[config.mk]
export PLATFORM = asap7
export DESIGN_NAME = fir_mac_sequencer
export DESIGN_NICKNAME = d
export VERILOG_FILES = /design/src/rtl/fir_mac_sequencer.sv
export SDC_FILE = /design/constraint.sdc
export NUM_CORES = 1
export LEC_CHECK = 0
export BUFFER_PORTS_ARGS = -buffer_cell BUFx2_ASAP7_75t_R
export CORE_MARGIN = 1
export CORE_UTILIZATION = 60
export CORNER = BC
export CTS_CLUSTER_SIZE = 14
export DETAILED_ROUTE_END_ITERATION = 10
export PLACE_DENSITY = 0.79
export SYNTH_ARGS = -nofsm -noshare
export SYNTH_HDL_FRONTEND = slang
export SYNTH_SLANG_ARGS = --single-unit
[constraint.sdc]
# times in ps, capacitances in fF
create_clock -name clock -period 940 [get_ports clock]
set_input_delay 188 -clock clock [delete_from_list [all_inputs] [get_ports clock]]
set_output_delay 188 -clock clock [all_outputs]
set_load 5 [all_outputs]
[src/rtl/fir_mac_sequencer.sv]
// Time-multiplexed FIR: one shared multiply-accumulate unit walks all FIR_order+1 taps
// per accepted sample, giving the direct-form result once every FIR_order+2 clocks.
module fir_mac_sequencer #(
    parameter int FIR_order     = 4,
    parameter int Sample_size   = 6,
    parameter int weight_size   = 5,
    parameter int word_size_out = 2*Sample_size+2
) (
    input  logic                     clock,
    input  logic                     reset,
    input  logic [Sample_size-1:0]   sample_in,
    input  logic                     sample_valid,
    output logic                     sample_ready,
    input  logic                     coef_wr,
    input  logic [2:0]               coef_addr,
    input  logic [weight_size-1:0]   coef_data,
    output logic [word_size_out-1:0] fir_out,
    output logic                     fir_valid,
    output logic                     busy
);
    localparam int Taps = FIR_order + 1;
    localparam int KW   = (Taps > 1) ? $clog2(Taps) : 1;
    localparam int PW   = Sample_size + weight_size;

    typedef enum logic {IDLE, MAC} state_t;

    state_t                   state_q, state_d;
    logic [Sample_size-1:0]   taps_q [Taps];
    logic [weight_size-1:0]   coef_q [Taps];
    logic [word_size_out-1:0] acc_q;
    logic [word_size_out-1:0] fir_out_q;
    logic [KW-1:0]            k_q;
    logic                     fir_valid_q;

    logic                     accept;
    logic                     coef_we;
    logic                     last_tap;
    logic [PW-1:0]            product;
    logic [word_size_out-1:0] acc_sum;

    assign accept   = sample_valid && sample_ready;
    assign last_tap = (state_q == MAC) && (k_q == KW'(FIR_order));
    assign coef_we  = coef_wr && (state_q == IDLE) && (int'(coef_addr) <= FIR_order);
    assign product  = taps_q[k_q] * coef_q[k_q];
    assign acc_sum  = acc_q + word_size_out'(product);

    // NOTE: sequential state uses non-blocking assignments so every register samples pre-edge values.
    always_ff @(posedge clock) begin
        if (reset) state_q <= IDLE;
        else       state_q <= state_d;
    end

    // NOTE: every combinational output gets a default first, so no path can infer a latch.
    always_comb begin
        state_d = state_q;
        case (state_q)
            IDLE:    if (accept)   state_d = MAC;
            MAC:     if (last_tap) state_d = IDLE;
            default:               state_d = IDLE;
        endcase
    end

    // Handshake outputs are forced low while reset is held, not just after it is sampled.
    always_comb begin
        sample_ready = 1'b0;
        busy         = 1'b0;
        if (!reset) begin
            case (state_q)
                IDLE:    sample_ready = 1'b1;
                MAC:     busy         = 1'b1;
                default: ;
            endcase
        end
    end

    // NOTE: the delay line and coefficient bank are small register arrays that must clear on reset, so they are reset explicitly.
    always_ff @(posedge clock) begin
        if (reset) begin
            for (int i = 0; i < Taps; i++) begin
                taps_q[i] <= '0;
                coef_q[i] <= '0;
            end
            acc_q       <= '0;
            k_q         <= '0;
            fir_out_q   <= '0;
            fir_valid_q <= 1'b0;
        end else begin
            fir_valid_q <= 1'b0;
            // A write landing on the accept edge is visible from the first MAC cycle onward.
            if (coef_we) coef_q[coef_addr] <= coef_data;
            if (accept) begin
                for (int i = Taps - 1; i > 0; i--) taps_q[i] <= taps_q[i-1];
                taps_q[0] <= sample_in;
                acc_q     <= '0;
                k_q       <= '0;
            end else if (state_q == MAC) begin
                acc_q <= acc_sum;
                k_q   <= k_q + 1'b1;
                if (last_tap) begin
                    fir_out_q   <= acc_sum;
                    fir_valid_q <= 1'b1;
                end
            end
        end
    end

    assign fir_out   = fir_out_q;
    assign fir_valid = fir_valid_q;
endmodule

[asap7_excerpts/config.mk]
# Some lines of asap7/config.mk
# The design's config.mk overrides what is set with ?=.
export DONT_USE_CELLS          = *x1p*_ASAP7* *xp*_ASAP7*
export DONT_USE_CELLS          += SDF* ICG*
export MIN_ROUTING_LAYER       ?= M2
export MIN_CLK_ROUTING_LAYER   ?= M4
export MAX_ROUTING_LAYER       ?= M7
[asap7_excerpts/tech.lef]
# Some lines of asap7/lef/asap7_tech_1x_201209.lef
LAYER M1
  TYPE ROUTING ;
  DIRECTION VERTICAL ;
  PITCH 0.036 ;
  WIDTH 0.018 ;
END M1
LAYER M2
  TYPE ROUTING ;
  DIRECTION HORIZONTAL ;
  WIDTH 0.018 ;
  PITCH 0.045 0.036 ;
END M2
LAYER M3
  TYPE ROUTING ;
  DIRECTION VERTICAL ;
  PITCH 0.036 ;
  WIDTH 0.018 ;
END M3
LAYER M4
  TYPE ROUTING ;
  DIRECTION HORIZONTAL ;
  PITCH 0.048 ;
  WIDTH 0.024 ;
END M4
LAYER M5
  TYPE ROUTING ;
  DIRECTION VERTICAL ;
  PITCH 0.048 ;
  WIDTH 0.024 ;
END M5
LAYER M6
  TYPE ROUTING ;
  DIRECTION HORIZONTAL ;
  PITCH 0.064 ;
  WIDTH 0.032 ;
END M6
LAYER M7
  TYPE ROUTING ;
  DIRECTION VERTICAL ;
  PITCH 0.064 ;
  WIDTH 0.032 ;
  TYPE ROUTING ;
  DIRECTION VERTICAL ;
END M7
# Some lines of asap7/lef/asap7sc7p5t_28_R_1x_220121a.lef
SITE asap7sc7p5t
  CLASS CORE ;
  SIZE 0.054 BY 0.270 ;
END asap7sc7p5t
[asap7_excerpts/setRC.tcl]
# Some lines of asap7/setRC.tcl
# kohm/um and fF/um, for estimates until the routed wires are extracted.
set_layer_rc -layer M2 -resistance 4.62311E-02 -capacitance 1.84542E-01
set_layer_rc -layer M3 -resistance 3.63251E-02 -capacitance 1.53955E-01
set_layer_rc -layer M4 -resistance 2.03083E-02 -capacitance 1.89434E-01
set_layer_rc -layer M5 -resistance 1.93005E-02 -capacitance 1.71593E-01
set_layer_rc -layer M6 -resistance 1.18619E-02 -capacitance 1.76146E-01
set_layer_rc -layer M7 -resistance 1.25311E-02 -capacitance 1.47030E-01
set_wire_rc -signal -resistance 3.23151E-02 -capacitance 1.73323E-01
set_wire_rc -clock -resistance 5.13971E-02 -capacitance 1.44549E-01
[asap7_excerpts/cells.lib]
/* An excerpt, not the whole library; the values are those that the flow read. Cells: for some kinds
   of gate, the type with the most instances after synthesis. It also covers part of the worst setup
   path after layout. Some of that path's arcs have their delay table, with only the index points
   near the path's slews and loads. Of an arc's conditions, only those that set its delay on the
   path are kept. All files have the units and conditions of the first. Everything else is left out.
   */
/* asap7/lib/NLDM/asap7sc7p5t_INVBUF_RVT_FF_nldm_220122.lib.gz */
library (asap7sc7p5t_INVBUF_RVT_FF_nldm_211120) {
  delay_model : table_lookup;
  capacitive_load_unit (1,ff);
  leakage_power_unit : "1pW";
  time_unit : "1ps";
  voltage_unit : "1V";
  nom_temperature : 0;
  nom_voltage : 0.77;
  operating_conditions (PVT_0P77V_0C) {
    process : 1;
    temperature : 0;
    voltage : 0.77;
  }
  cell (INVx1_ASAP7_75t_R) {
    area : 0.04374;
    leakage_power () {
      value : 32.6162;
    }
    pin (Y) {
      direction : output;
      function : "!A";
      max_capacitance : 46.08;
    }
    pin (A) {
      direction : input;
      capacitance : 0.683716;
    }
  }
}
/* asap7/lib/NLDM/asap7sc7p5t_OA_RVT_FF_nldm_211120.lib.gz */
library (asap7sc7p5t_OA_RVT_FF_nldm_211120) {
  lu_table_template (delay_template_7x7_x1) {
    variable_1 : input_net_transition;
    variable_2 : total_output_net_capacitance;
  }
  cell (OA21x2_ASAP7_75t_R) {
    area : 0.10206;
    pin (Y) {
      direction : output;
      function : "(A1 * B) + (A2 * B)";
      max_capacitance : 92.16;
      timing () {
        related_pin : "A2";
        timing_sense : positive_unate;
        timing_type : combinational;
        cell_rise (delay_template_7x7_x1) {
          index_1 ("5, 10, 20");
          index_2 ("1.44, 2.88");
          values ( \
            "15.2143, 17.7537", \
            "16.5926, 19.1316", \
            "19.3188, 21.8512" \
          );
        }
      }
    }
    pin (A1) {
      direction : input;
      capacitance : 0.618357;
    }
    pin (A2) {
      direction : input;
      capacitance : 0.64849;
    }
    pin (B) {
      direction : input;
      capacitance : 0.636321;
    }
  }
}
/* asap7/lib/NLDM/asap7sc7p5t_SIMPLE_RVT_FF_nldm_211120.lib.gz */
library (asap7sc7p5t_SIMPLE_RVT_FF_nldm_250407) {
  lu_table_template (delay_template_7x7) {
    variable_1 : input_net_transition;
    variable_2 : total_output_net_capacitance;
  }
  cell (AND4x1_ASAP7_75t_R) {
    area : 0.10206;
    pin (Y) {
      direction : output;
      function : "(A * B * C * D)";
      max_capacitance : 46.08;
      timing () {
        related_pin : "B";
        timing_sense : positive_unate;
        timing_type : combinational;
        cell_fall (delay_template_7x7) {
          index_1 ("20, 40, 80");
          index_2 ("0.72, 1.44");
          values ( \
            "15.3836, 17.3641", \
            "19.0582, 21.1064", \
            "23.9323, 26.1262" \
          );
        }
      }
    }
    pin (A) {
      direction : input;
      capacitance : 0.65759;
    }
    pin (B) {
      direction : input;
      capacitance : 0.613859;
    }
    pin (C) {
      direction : input;
      capacitance : 0.612111;
    }
    pin (D) {
      direction : input;
      capacitance : 0.630056;
    }
  }
  cell (MAJx2_ASAP7_75t_R) {
    area : 0.13122;
    pin (Y) {
      direction : output;
      function : "(A * B) + (A * C) + (B * C)";
      max_capacitance : 92.16;
      timing () {
        related_pin : "B";
        timing_sense : positive_unate;
        timing_type : combinational;
        when : "(A * !C)";
        cell_fall (delay_template_7x7) {
          index_1 ("10, 20, 40, 80");
          index_2 ("1.44, 2.88, 5.76");
          values ( \
            "21.975, 24.509, 28.7122", \
            "24.8985, 27.4267, 31.6241", \
            "30.1929, 32.8111, 37.0681", \
            "37.7032, 40.4115, 44.7647" \
          );
        }
      }
    }
    pin (A) {
      direction : input;
      capacitance : 0.660089;
    }
    pin (B) {
      direction : input;
      capacitance : 1.2507;
    }
    pin (C) {
      direction : input;
      capacitance : 1.07706;
    }
  }
  cell (OR2x2_ASAP7_75t_R) {
    area : 0.08748;
    pin (Y) {
      direction : output;
      function : "(A) + (B)";
      max_capacitance : 92.16;
      timing () {
        related_pin : "B";
        timing_sense : positive_unate;
        timing_type : combinational;
        cell_fall (delay_template_7x7) {
          index_1 ("20, 40, 80, 160");
          index_2 ("1.44, 2.88");
          values ( \
            "20.7449, 23.1828", \
            "25.3558, 27.8826", \
            "31.7211, 34.3749", \
            "40.5492, 43.4688" \
          );
        }
      }
    }
    pin (A) {
      direction : input;
      capacitance : 0.574119;
    }
    pin (B) {
      direction : input;
      capacitance : 0.572042;
    }
  }
  cell (OR3x1_ASAP7_75t_R) {
    area : 0.08748;
    cell_leakage_power : 72.8067;
    leakage_power () {
      value : 72.8067;
    }
    pin (Y) {
      direction : output;
      function : "(A) + (B) + (C)";
      max_capacitance : 46.08;
    }
    pin (A) {
      direction : input;
      capacitance : 0.653695;
    }
    pin (B) {
      direction : input;
      capacitance : 0.613187;
    }
    pin (C) {
      direction : input;
      capacitance : 0.646268;
    }
  }
}
/* asap7/lib/NLDM/asap7sc7p5t_SEQ_RVT_FF_nldm_220123.lib */
library (asap7sc7p5t_SEQ_RVT_FF_nldm_220123) {
  cell (DFFHQNx1_ASAP7_75t_R) {
    area : 0.2916;
    leakage_power () {
      value : 150.698;
    }
    pin (QN) {
      direction : output;
      function : "IQN";
      max_capacitance : 46.08;
    }
    pin (CLK) {
      direction : input;
      capacitance : 0.52201;
    }
    pin (D) {
      direction : input;
      capacitance : 0.62135;
    }
    ff (IQN,IQNN) {
      clocked_on : "CLK";
      next_state : "!D";
    }
  }
}
Word-level counts from Yosys, hierarchy flattened
Memory sizes are Yosys's and may differ from the RTL's. A register that Yosys moved wholly into a read port is not among the register bits. Cells that the tools add are included.

Eq/ne operators: 1. Multiply operators: 1. Reductions and logical operators: 8. $add $sub $neg: 2. Bitwise logic cells: 7. $lt $le $gt $ge: 1. Multiplexer cells: 27.

Operators by type and width (number): 2-to-1 mux 6 bit (5); 2-to-1 mux 1 bit (15); 2-to-1 mux 3 bit (5); adder 14 x 11 -> 14 bit (1); multiplier 6 x 5 -> 11 bit (1); 2-to-1 mux 5 bit (1); OR 1 bit (5); OR reduction 5 bit (1); logical AND 1 bit (4); adder 3 x 1 -> 3 bit (second input constant) (1); == test 3 bit (second input constant) (1); less-or-equal comparator 3 bit (second input constant) (1); AND reduction 3 bit (1); OR reduction 3 bit (1); inverter 1 bit (2); case mux 1 bit (2 select lines) (1); OR reduction 2 bit (1).

Word-level logic and storage cells: 54. Memories: 2. Register bits: 33. Output and inout bits: 17. Bits of input ports: 18. Memory bits (writable): 55.

Memories: taps_q (depth 5, width 6, rd ports 5, clocked after memory_dff 1, wr ports 5, line 28) `logic [Sample_size-1:0] taps_q [Taps];`; coef_q (depth 5, width 5, rd ports 1, clocked after memory_dff 1, wr ports 5, line 29) `logic [weight_size-1:0] coef_q [Taps];`.

Depth between registers and ports, before layout
Word-level depth: 8. Depth in mapped cells: 24. Mapped depth without buffers: 21.

Worst setup path before layout
No wires, ideal clock.

Path kind: register to register. Start: register (tool-made name). End: register fir_out_q[11] (netlist: fir_out[11]). Stages on the path, launching flop included: 24. Setup time: 15.4 ps. Buffers on the path: 3. Required time: 924.6 ps. Period minus slack after synthesis: 583.6 ps. Arrival time: 568.3 ps. Setup slack: 356.4 ps. Cells stage by stage: DFFHQNx1 BUFx6f BUFx4f BUFx2 AND2x2 AO21x1 AO21x1 OAI22x1 AND2x2 FAx1 FAx1 FAx1 INVx1 FAx1 MAJx2 MAJx2 MAJx2 MAJx2 INVx1 AND2x2 OA21x2 OAI21x1 AND4x1 AO221x1.

RTL lines: end signal, assigned (line 100) `fir_out_q <= acc_sum;`; end, declared (line 31) `logic [word_size_out-1:0] fir_out_q;`.

The excerpt's cells in the synthesized netlist
Cells by type: DFFHQNx1 (number 91, area of all instances 26.536 um^2); INVx1 (number 71, area of all instances 3.106 um^2); OR3x1 (number 57, area of all instances 4.986 um^2); OA21x2 (number 23, area of all instances 2.347 um^2); OR2x2 (number 17, area of all instances 1.487 um^2); MAJx2 (number 8, area of all instances 1.050 um^2); AND4x1 (number 5, area of all instances 0.510 um^2); types not in the excerpt (28) (number 341, area of all instances 37.908 um^2); all cells (number 613, area of all instances 77.930 um^2).

Cell delays on the worst setup path of the routed design
With extracted wires. A load is pins plus wire; the timer also models wire resistance, so a delay can differ from the table's value at that load.

Path kind: register to register. Launch clock arrival: 49.6 ps.

Arc by arc: DFFHQNx1 (pins CLK to QN, edge in and out rise to rise, wire delay to the input 0.0 ps, input transition 22.5 ps, output load 24.08 fF, cell delay 101.4 ps); INVx8 (pins A to Y, edge in and out rise to fall, wire delay to the input 9.2 ps, input transition 159.1 ps, output load 15.66 fF, cell delay 23.0 ps); OR3x1 (pins A to Y, edge in and out fall to fall, wire delay to the input 0.9 ps, input transition 38.9 ps, output load 11.33 fF, cell delay 53.4 ps); OR2x2 (pins B to Y, edge in and out fall to fall, wire delay to the input 1.3 ps, input transition 63.3 ps, output load 1.76 fF, cell delay 29.6 ps); NAND2x1 (pins A to Y, edge in and out fall to rise, wire delay to the input 0.1 ps, input transition 10.5 ps, output load 4.36 fF, cell delay 19.3 ps); AND2x2 (pins B to Y, edge in and out rise to rise, wire delay to the input 0.3 ps, input transition 31.7 ps, output load 3.33 fF, cell delay 23.9 ps); FAx1 (pins A to SN, edge in and out rise to fall, wire delay to the input 0.2 ps, input transition 14.7 ps, output load 2.40 fF, cell delay 50.0 ps); FAx1 (pins B to CON, edge in and out fall to rise, wire delay to the input 0.3 ps, input transition 51.2 ps, output load 2.35 fF, cell delay 36.8 ps); FAx1 (pins CON to SN, edge in and out rise to fall, wire delay to the input 0.0 ps, input transition 48.0 ps, output load 1.90 fF, cell delay 20.8 ps); FAx1 (pins CI to CON, edge in and out fall to rise, wire delay to the input 0.2 ps, input transition 42.5 ps, output load 4.63 fF, cell delay 45.6 ps); FAx1 (pins CON to SN, edge in and out rise to fall, wire delay to the input 0.0 ps, input transition 71.0 ps, output load 3.16 fF, cell delay 30.7 ps); INVx1 (pins A to Y, edge in and out fall to rise, wire delay to the input 0.1 ps, input transition 66.2 ps, output load 2.30 fF, cell delay 23.3 ps); FAx1 (pins B to CON, edge in and out rise to fall, wire delay to the input 0.1 ps, input transition 29.1 ps, output load 2.52 fF, cell delay 26.6 ps); MAJx2 (pins B to Y, edge in and out fall to fall, wire delay to the input 0.2 ps, input transition 35.2 ps, output load 1.18 fF, cell delay 28.4 ps); MAJx2 (pins C to Y, edge in and out fall to fall, wire delay to the input 0.1 ps, input transition 9.6 ps, output load 2.24 fF, cell delay 22.1 ps); MAJx2 (pins C to Y, edge in and out fall to fall, wire delay to the input 0.1 ps, input transition 12.2 ps, output load 1.14 fF, cell delay 20.8 ps); MAJx2 (pins C to Y, edge in and out fall to fall, wire delay to the input 0.1 ps, input transition 10.4 ps, output load 1.69 fF, cell delay 21.3 ps); INVx1 (pins A to Y, edge in and out fall to rise, wire delay to the input 0.0 ps, input transition 10.4 ps, output load 2.47 fF, cell delay 11.6 ps); AND2x2 (pins B to Y, edge in and out rise to rise, wire delay to the input 0.1 ps, input transition 17.4 ps, output load 0.69 fF, cell delay 16.7 ps); OA21x2 (pins A2 to Y, edge in and out rise to rise, wire delay to the input 0.0 ps, input transition 6.4 ps, output load 1.30 fF, cell delay 15.3 ps); OAI21x1 (pins A1 to Y, edge in and out rise to fall, wire delay to the input 0.1 ps, input transition 9.5 ps, output load 3.87 fF, cell delay 13.0 ps); AND4x1 (pins B to Y, edge in and out fall to fall, wire delay to the input 0.3 ps, input transition 24.0 ps, output load 0.68 fF, cell delay 16.0 ps); AO221x1 (pins C to Y, edge in and out fall to fall, wire delay to the input 0.1 ps, input transition 6.3 ps, output load 0.68 fF, cell delay 21.1 ps).

Arrival time: 734.1 ps. Required time: 988.8 ps. Setup slack: 254.6 ps.

==> out/metrics.yaml <==
post_drt_wl_per_cell_um: 1.87
routed_wl_um: 1330
p_int_mw: 0.267
synth_comb_area_leader: "compound AO/OA/AOI/OAI gates"
antenna-diode-count: 0
syn_nets: 649
ys_seq_area_frac: 0.341
crit_end: "fir_out[11]"
topRoutingLayerUsed: "M5"
synthSimpleGateAreaFrac: 0.228
yosysWarningCount: 6
crit_family: "adder cells"
fin_setup_tns_ps: 0
p_leak_nw: 56.2
path_max_fanout: 26
grt_usage: 0.0939
fin_nets: 664
synthXorXnorAreaFrac: 0.0659
avgSynthCellArea_um2: 0.127
power_frac_comb: 0.301
ant_nets: 0
rsz0062_at_grt: "false"
layout_min_cycle_time_ps: 685
utilization: 0.659
m4WireLength_um: 94
finalCritPeriodShare: 0.729
r2r_end: "fir_out[11]"
slew_viol_final: 0
numClockSinks: 91
crit_arrival_ps: 734
post-place-ws_ps: 257
switching_share: 0.325
p_seq_frac: 0.413
fin_ws_ps: 255
viasPerCell: 7.25
slowest_stage: "DFFHQNx1"
wl_m2_um: 472
grt_pass1_vias: 4877
clock_power_share: 0.286
cts-buffers-inserted: 9
dieArea_um2: 179
drive_above_1_share: 0.333
place_congestion: 0.538
p_sw_mw: 0.128
grt_max_degree: 66
hold_class: "reg2reg"
critPathLaunchType: "flip-flop"
peakVddDrop_uv: 1410
die_y_um: 13.4
start_util: 0.621
cap_violations: 0
relSlewSlack: 0.334
synth_top_area_frac: 0.341
syn_area_um2: 77.9
drc: 0
postCtsHoldBufs: 0
clock_latency_ps: 50
max_freq_ghz: 1.46
worst_pin_slew_ps: 213
crit_path_end_kind: "flip-flop"
hold_path_depth: 1
rr_worst_depth: 20
path_class: "reg2reg"
finalSetupViolCount: 0
clkTransAtPathRegs_ps: 23
synth_area_leader_cell: "DFFHQNx1"
synth_cells: 613
synth_cell_types: 35
cts_root_buffer: "BUFx4"
htree_levels: 3
hold_violations: 0
worstPathRequired_ps: 989
dp_hpwl_um: 996
rows: 41
synth_area_leaders: "DFFHQNx1 34%, OR3x1 6.4%, OAI21x1 5.7%"
slowest_delay_ps: 101
m3WireLength_um: 733
synth_adder_area_share: 0.0606
dr.first_iter.drc_count: 96
r2r_slack_ps: 255
cts.repair.resized: 0
drt_pass1_iterations: 6
crit_buf_inv: 3
cts_tree: "built"
crit_chain: "INVx8 -> OR3x1 -> OR2x2 -> NAND2x1 -> AND2x2 -> FAx1 -> FAx1 -> FAx1 -> INVx1 -> FAx1 -> MAJx2 -> MAJx2 -> MAJx2 -> MAJx2 -> INVx1 -> AND2x2 -> OA21x2 -> OAI21x1 -> AND4x1 -> AO221x1"
postCtsSetupRepairBufs: 0
synth_seq_cells: 91
clockBufferDepth: 2
overflow: 0
power_density_nw_per_um2: 4770
status: "completed"
fin_skew_ps: 3.75
areaGrowthSynthToFinish_pct: 6.19
die_w_um: 13.4
synth_compound_area_frac: 0.230
core_area_um2: 126
grt_pass1_wl_um: 2210
io-pin-count: 35
vias: 5181
portBuffers: 34
worst-path-stages: 20
## cells by family after synthesis
logic type      count (synthesis)
simple gates                  199
buf+inv                       105
flops                          91
compound gates                160
fa+ha+maj                      26
xor+xnor                       32
## cell type report
class                      instances  area [um^2]
inverter                          74         3.40
clock inverter                     3        0.379
timing repair buffer              35         2.57
fill                             674         42.8
clock buffer                      13         1.94
multi-input combinational        417         45.5
sequential                        91         26.5
tap                               82         2.39
## flip-flops by register name, indices dropped and copies added (netlist names), named ones only
| register | count |
|---|---|
| taps_q | 30 |
| coef_q | 25 |
| acc_q | 14 |
| fir_out | 14 |
| k_q | 3 |
| fir_valid | 1 |
| state_q | 1 |
## routing by layer
metal / vias to the layer above / GRT usage
M1: 2062 / -
M2: 2830 / 0.199
M3: 251 / 0.206
M4: 38 / 0.0232
M5: 0 / 0.0252
M6: 0 / 0
M7: - / 0
## through the flow
stage	instances	hold slack (ps)	power (mW)	cell area (um^2)
after detailed placement	699	36.6	0.288	80.4
after CTS	715	35.2	0.396	82.8
after global placement	699	36.4	0.286	80.4
after global routing	715	36.5	0.406	82.8
after floorplan	613	35.1	0.276	77.9
final	715	34.9	0.395	82.8
## worst reg2reg max path: stages (launching register included)
cell      delay, ps
DFFHQNx1        101
INVx8            32
OR3x1            54
OR2x2            31
NAND2x1          19
AND2x2           24
FAx1             50
FAx1             58
FAx1             77
INVx1            23
FAx1             27
MAJx2            29
MAJx2            22
MAJx2            21
MAJx2            21
INVx1            12
AND2x2           17
OA21x2           15
OAI21x1          13
AND4x1           16
AO221x1          21
## worst min-delay path by stage
stage | start | to
floorplan | taps_q[2][0] | taps_q[3][0]
global placement | taps_q[3][2] | taps_q[4][2]
detailed placement | taps_q[3][3] | taps_q[4][3]
CTS | taps_q[2][5] | taps_q[3][5]
global route | taps_q[2][5] | taps_q[3][5]
finish | taps_q[2][5] | taps_q[3][5]
## synthesized netlist by cell type (all sizes together)
library cell,count
AOI21,8
AND5,1
FA,18
AND4,5
AO22,1
AO31,1
OAI22,9
NOR3,1
AOI211,2
OR4,3
OR2,17
OAI21,38
OA211,30
AND3,25
DFFHQN,91
INV,74
XOR2,12
AND2,44
AO21,42
MAJ,8
OR5,1
NAND3,2
XNOR2,20
OA21,23
BUF,31
AO221,5
AO211,1
NAND2,34
OR3,57
NOR2,9
## power groups by stage
stage | combinational (mW) | sequential (mW) | clock [mW]
2_1_floorplan | 0.111 | 0.165 | 0
3_3_place_gp | 0.117 | 0.169 | 0
3_5_place_dp | 0.119 | 0.169 | 0
4_1_cts | 0.119 | 0.163 | 0.114
5_1_grt | 0.124 | 0.164 | 0.118
6_report | 0.119 | 0.163 | 0.113
## cells in the final DEF, fill, tap and decap left out, types with 3 or more instances in the layout
master,n
MAJx2,8
NOR2x1,9
AOI21x1,8
OA211x2,30
OR2x2,17
AND2x2,44
BUFx4,9
AND3x1,25
BUFx2,34
AO221x1,5
OR4x1,3
XOR2x2,12
AO21x1,42
OAI21x1,38
NAND2x1,34
XNOR2x2,20
INVx1,71
DFFHQNx1,91
OAI22x1,9
OA21x2,23
AND4x1,5
OR3x1,57
FAx1,18
No activity file was read; power rests on OpenSTA's default activity.
